## config.mk

```make
export PLATFORM = asap7
export DESIGN_NAME = grf_mp
export DESIGN_NICKNAME = d
export VERILOG_FILES = /design/src/rtl/grf_pkg.sv /design/src/rtl/grf_scoreboard.sv /design/src/rtl/grf_mp.sv
export SDC_FILE = /design/constraint.sdc
export NUM_CORES = 2
export LEC_CHECK = 0
export ABC_AREA = 1
export BUFFER_PORTS_ARGS = -buffer_cell BUFx2_ASAP7_75t_R
export CORE_ASPECT_RATIO = 0.7
export CORE_MARGIN = 1.2
export CORE_UTILIZATION = 55
export CORNER = BC
export DETAILED_ROUTE_END_ITERATION = 10
export PLACE_DENSITY = 0.8
export SLEW_MARGIN = 20
export SYNTH_ARGS = -nofsm -noshare
export SYNTH_HDL_FRONTEND = slang
export SYNTH_HIERARCHICAL = 1
export SYNTH_MINIMUM_KEEP_SIZE = 0
export SYNTH_SLANG_ARGS = --single-unit
```

## constraint.sdc

```tcl
# times in ps, capacitances in fF
create_clock -name clk -period 440 [get_ports clk]
set_clock_uncertainty 20 [all_clocks]
set_input_delay 44 -clock clk [delete_from_list [all_inputs] [get_ports clk]]
set_output_delay 44 -clock clk [all_outputs]
set_load 2 [all_outputs]
```

## src/rtl/grf_pkg.sv

```systemverilog
// Shared GRF constants: default widths and scoreboard counter limits,
// also used by the hazard and forwarding units.
package grf_pkg;

  localparam int unsigned GRF_DATA_W  = 32;
  localparam int unsigned GRF_ADDR_W  = 5;
  localparam int unsigned GRF_PEND_W  = 2;
  localparam int unsigned GRF_CNT_MAX = (32'd1 << GRF_PEND_W) - 32'd1;

  // Largest outstanding-write count a PEND_W-bit counter can hold.
  function automatic int unsigned pend_max(input int unsigned pend_w);
    return (32'd1 << pend_w) - 32'd1;
  endfunction

endpackage

```

## src/rtl/grf_scoreboard.sv

```systemverilog
// Per-register pending-write counters: retire on writeback, count up on issue,
// and report read-port busy and issue stall.
module grf_scoreboard
  import grf_pkg::*;
#(
  parameter int unsigned ADDR_W   = GRF_ADDR_W,
  parameter int unsigned NUM_RD   = 2,
  parameter int unsigned NUM_WR   = 2,
  parameter int unsigned PEND_W   = GRF_PEND_W,
  parameter bit          ZERO_REG = 1'b1
) (
  input  logic                       clk,
  input  logic                       reset,
  input  logic [NUM_WR-1:0]          wr_eff,
  input  logic [NUM_WR*ADDR_W-1:0]   wr_addr,
  input  logic                       iss_en,
  input  logic [ADDR_W-1:0]          iss_addr,
  input  logic [NUM_RD*ADDR_W-1:0]   rd_addr,
  output logic [NUM_RD-1:0]          rd_busy,
  output logic                       iss_stall
);

  localparam int unsigned       DEPTH   = 32'd1 << ADDR_W;
  localparam logic [PEND_W-1:0] CNT_MAX = PEND_W'(pend_max(PEND_W));

  logic [PEND_W-1:0] cnt_q [DEPTH];
  logic [PEND_W-1:0] cnt_d [DEPTH];
  logic [PEND_W-1:0] post  [DEPTH];
  logic              inc;

  // Retire this cycle's writebacks, saturating at zero for untracked writes.
  always_comb begin
    for (int r = 0; r < DEPTH; r++) begin
      post[r] = cnt_q[r];
      for (int j = 0; j < NUM_WR; j++) begin
        if (wr_eff[j] && (wr_addr[j*ADDR_W +: ADDR_W] == ADDR_W'(r)) && (post[r] != '0)) begin
          post[r] = post[r] - PEND_W'(1);
        end
      end
    end
  end

  always_comb begin
    iss_stall = 1'b0;
    inc       = 1'b0;
    rd_busy   = '0;
    iss_stall = !reset && iss_en && (post[iss_addr] == CNT_MAX);
    inc       = !reset && iss_en && !iss_stall && !(ZERO_REG && (iss_addr == '0));
    for (int r = 0; r < DEPTH; r++) begin
      cnt_d[r] = post[r];
      if (inc && (iss_addr == ADDR_W'(r))) begin
        cnt_d[r] = post[r] + PEND_W'(1);
      end
    end
    for (int i = 0; i < NUM_RD; i++) begin
      rd_busy[i] = !reset
                && (post[rd_addr[i*ADDR_W +: ADDR_W]] != '0)
                && !(ZERO_REG && (rd_addr[i*ADDR_W +: ADDR_W] == '0));
    end
  end

  always_ff @(posedge clk) begin
    if (reset) begin
      for (int r = 0; r < DEPTH; r++) cnt_q[r] <= '0;
    end else begin
      for (int r = 0; r < DEPTH; r++) cnt_q[r] <= cnt_d[r];
    end
  end

endmodule

```

## src/rtl/grf_mp.sv

```systemverilog
// Multi-port general register file with same-cycle write-to-read bypass
// and a pending-write scoreboard for RAW stall detection.
module grf_mp
  import grf_pkg::*;
#(
  parameter int unsigned DATA_W   = GRF_DATA_W,
  parameter int unsigned ADDR_W   = GRF_ADDR_W,
  parameter int unsigned NUM_RD   = 2,
  parameter int unsigned NUM_WR   = 2,
  parameter int unsigned PEND_W   = GRF_PEND_W,
  parameter bit          ZERO_REG = 1'b1
) (
  input  logic                       clk,
  input  logic                       reset,
  input  logic [NUM_RD*ADDR_W-1:0]   rd_addr,
  output logic [NUM_RD*DATA_W-1:0]   rd_data,
  output logic [NUM_RD-1:0]          rd_busy,
  input  logic [NUM_WR-1:0]          wr_en,
  input  logic [NUM_WR*ADDR_W-1:0]   wr_addr,
  input  logic [NUM_WR*DATA_W-1:0]   wr_data,
  input  logic                       iss_en,
  input  logic [ADDR_W-1:0]          iss_addr,
  output logic                       iss_stall
);

  localparam int unsigned DEPTH = 32'd1 << ADDR_W;

  logic [NUM_WR-1:0] wr_eff;
  logic [DATA_W-1:0] mem_q [DEPTH];
  logic [DATA_W-1:0] mem_d [DEPTH];

  always_comb begin
    wr_eff = '0;
    for (int j = 0; j < NUM_WR; j++) begin
      wr_eff[j] = wr_en[j] && !(ZERO_REG && (wr_addr[j*ADDR_W +: ADDR_W] == '0));
    end
  end

  // Later ports overwrite earlier ones, so the highest-index writer wins.
  always_comb begin
    for (int r = 0; r < DEPTH; r++) mem_d[r] = mem_q[r];
    for (int j = 0; j < NUM_WR; j++) begin
      if (wr_eff[j]) begin
        mem_d[wr_addr[j*ADDR_W +: ADDR_W]] = wr_data[j*DATA_W +: DATA_W];
      end
    end
  end

  always_ff @(posedge clk) begin
    if (reset) begin
      for (int r = 0; r < DEPTH; r++) mem_q[r] <= '0;
    end else begin
      for (int r = 0; r < DEPTH; r++) mem_q[r] <= mem_d[r];
    end
  end

  // Read mux: array, then bypass from the highest matching writer, then zero register.
  always_comb begin
    rd_data = '0;
    for (int i = 0; i < NUM_RD; i++) begin
      rd_data[i*DATA_W +: DATA_W] = mem_q[rd_addr[i*ADDR_W +: ADDR_W]];
      for (int j = 0; j < NUM_WR; j++) begin
        if (!reset && wr_eff[j]
            && (wr_addr[j*ADDR_W +: ADDR_W] == rd_addr[i*ADDR_W +: ADDR_W])) begin
          rd_data[i*DATA_W +: DATA_W] = wr_data[j*DATA_W +: DATA_W];
        end
      end
      if (ZERO_REG && (rd_addr[i*ADDR_W +: ADDR_W] == '0)) begin
        rd_data[i*DATA_W +: DATA_W] = '0;
      end
    end
  end

  grf_scoreboard #(
    .ADDR_W   (ADDR_W),
    .NUM_RD   (NUM_RD),
    .NUM_WR   (NUM_WR),
    .PEND_W   (PEND_W),
    .ZERO_REG (ZERO_REG)
  ) u_scoreboard (
    .clk       (clk),
    .reset     (reset),
    .wr_eff    (wr_eff),
    .wr_addr   (wr_addr),
    .iss_en    (iss_en),
    .iss_addr  (iss_addr),
    .rd_addr   (rd_addr),
    .rd_busy   (rd_busy),
    .iss_stall (iss_stall)
  );

endmodule

```

==> metrics <==
Slew @ Worst Pin=293 ps; placed cells=11900; Slew Limit Fails=0; fillers=11600; Routed WL per cell=4.25 um; Mapped Area=1350 um^2; ys async rst share=0%; GRT Residual Overflow=0; CTS tree=built; H-tree depth reported by CTS=2; vias in the first global route=104000; largest net degree at the start of global routing=93; Final Power=9.34 mW; Yosys warning total=33; Synth top cells by count=NAND2x1, AOI21x1, NOR2x1; DRT Pass-1 Iters=7; Total Die Area=2700 um^2; initial core utilization=55.3%; Static Leak=924 nW; post-synth top area cell=DFFHQNx1; Core Area=2440 um^2; Final #Nets=11800; worst setup margin=3.30 ps; leading post-synthesis cells by cell area=DFFHQNx1, AOI21x1, NAND2x1; share of cells above drive strength 1=16.6%; Reg clk slew, reported paths=22 ps; Syn-to-layout area delta=3.01%; clock buffer count from CTS=55; switching fraction of total power=32.0%; power share of the combinational group=21.4%; share of power burned in registers=40.4%; Placement Setup Slack=-4.04 ps; internal power=6.35 mW; diode count=0; post-route insts no fill=12200; f_max=2290 MHz; first-pass GRT wire length=70.5 mm; Clk Latency, worst-skew pair=89 ps; Primary FF master, synth=DFFHQNx1; most instantiated library cell after synthesis=NAND2x1; GRT Total Usage=22.0%; DRC Markers=0; Max Cap Violations=0; DR iter-0 viols=2835; Final ANT Viol Nets=0; Routed WL=51.9 mm; startpoint types=primary input; status=complete, no violations; Setup crit end kind=output pin; area of the multi-input gates=901 um^2; Vias=122000; Max rail drop VDD=5910 uV; CP max FO=16; Die Ht=43.9 um; IO buf count=160; RSZ-0062 raised after global routing=yes; worst endpoint required time=376 ps; Slew headroom=8.40%; Power Density=6710 nW/um^2; # IOs=161; Synthesized Nets=12000; Tcrit/Tclk final=99.3%; DP Wirelength=33.1 mm; CP arrival=373 ps; GP Congestion=0.684; Root Driver=BUFx16f; post-synth top area share=22.8%; Worst Hold Class=primary input to flip-flop; Critical Setup Path Class=primary input to output pin; DR vias/cell=10.0; minimum clock period=437 ps; Final Hold Fails=0; FP Rows=153; Sw Pwr=2.99 mW; CTS Buffer Depth=3; register area=308 um^2; Synth Instances=11900; worst r2r src=u_scoreboard/cnt_q[1][24]$_SDFF_PP0_; Yosys reg bits=1056; CTS Sinks=1056; setup tns final=0 ps; die width=61.6 um; hold path start=reset; Avg Cell Area, Syn=0.114 um^2; post-synthesis sequential area ratio=22.8%; Yosys cell types=45; Final Setup Violations=0; clock network power share=38.2%; worst setup path startpoint=wr_addr[9]
metrics by stage:
step / util (%) / hold slack (ps) / area [um^2]
2_1_floorplan: - / 20.4 / 1350
3_3_place_gp: 54.8 / 21.9 / 1340
3_5_place_dp: 54.8 / 21.7 / 1340
4_1_cts: 56.9 / 0.132 / 1390
5_1_grt: 56.9 / 4.07 / 1390
6_report: 56.9 / 5.88 / 1390
layout make-up:
type / count / share of cell area, %
tap: 461 / 0.966
timing repair buffer: 925 / 6.15
inverter: 1135 / 3.65
clock buffer: 83 / 2.12
clock inverter: 18 / 0.237
multi-input combinational: 8535 / 64.8
sequential: 1056 / 22.1
kinds of logic (layout without fill, tap and decap cells):
family,Yosys count,in the layout,synth area share (%)
compound gates,4560,4560,39.0
simple gates,3955,3955,27.4
xor+xnor,20,20,0.237
flops,1056,1056,22.8
buf+inv,2309,2161,10.6
placed cells by master, fill, tap and decap left out, types with 30 or more instances in the layout:
cell / n
BUFx24: 58
AND3x1: 282
AOI22x1: 409
NOR2x2: 40
NOR3x1: 43
NOR2x1: 1462
AOI211x1: 40
BUFx2: 401
INVx2: 30
NAND2x1: 1642
AND2x2: 117
OR4x1: 36
AO21x1: 743
AOI221x1: 77
BUFx6f: 155
OAI21x1: 1139
OR5x1: 31
OA21x2: 317
AOI21x1: 1516
NAND2x2: 44
INVx1: 1091
OA211x2: 300
NAND3x1: 205
BUFx3: 363
DFFHQNx1: 1054
state kept, by name (all words and copies together), names as in the netlist:
register            count
u_scoreboard/cnt_q     64
mem_q                 992
worst max-delay path, cell delays in order:
cell and delay (ps):
BUFx2 11, INVx1 11, AND3x1 19, NAND2x1 14
AND2x4 18, NAND2x1 10, INVx2 31, AND3x1 36
INVx1 16, NAND3x1 21, OAI21x1 21, NOR2x1 12
NOR2x1 10, AOI21x1 10, NOR2x1 12, NAND2x1 11
OAI21x1 11, NAND2x1 19, NOR2x1 10, BUFx2 18
worst paths after layout:
path	endpoint	slack [ps]	cells past startpoint
worst max-delay path	iss_stall	3	20
worst max register to register	u_scoreboard/cnt_q[0][31]$_SDFF_PP0_	84	17
worst min-delay path	mem_q[2][0]$_SDFF_PP0_	6	4
worst min register to register	mem_q[1][26]$_SDFF_PP0_	23	1
layer usage:
layer	up-vias	wire length, um	track usage, %
M1	39300	-	-
M2	62600	12500	44.4
M3	16700	21800	40.1
M4	3133	13300	15.5
M5	455	3550	8.33
M6	54	554	0.857
M7	-	126	0.419
power groups by stage:
stage                     registers [mW]  logic (mW)  clock network, mW
after detailed placement            3.90        1.86                  0
after global routing                3.77        2.00               3.60
after floorplan                     3.90        1.52                  0
after global placement              3.90        1.84                  0
final                               3.78        2.00               3.57
after CTS                           3.78        1.92               3.50
repair_timing:
action,CTS,global route
resized for setup,5,3
endpoints found under the hold margin,780,0
hold buffers,244,0
setup buffers,0,4
pin swaps,0,1
endpoints found under the setup margin,2,3
Power figures use the tool's default switching activity.
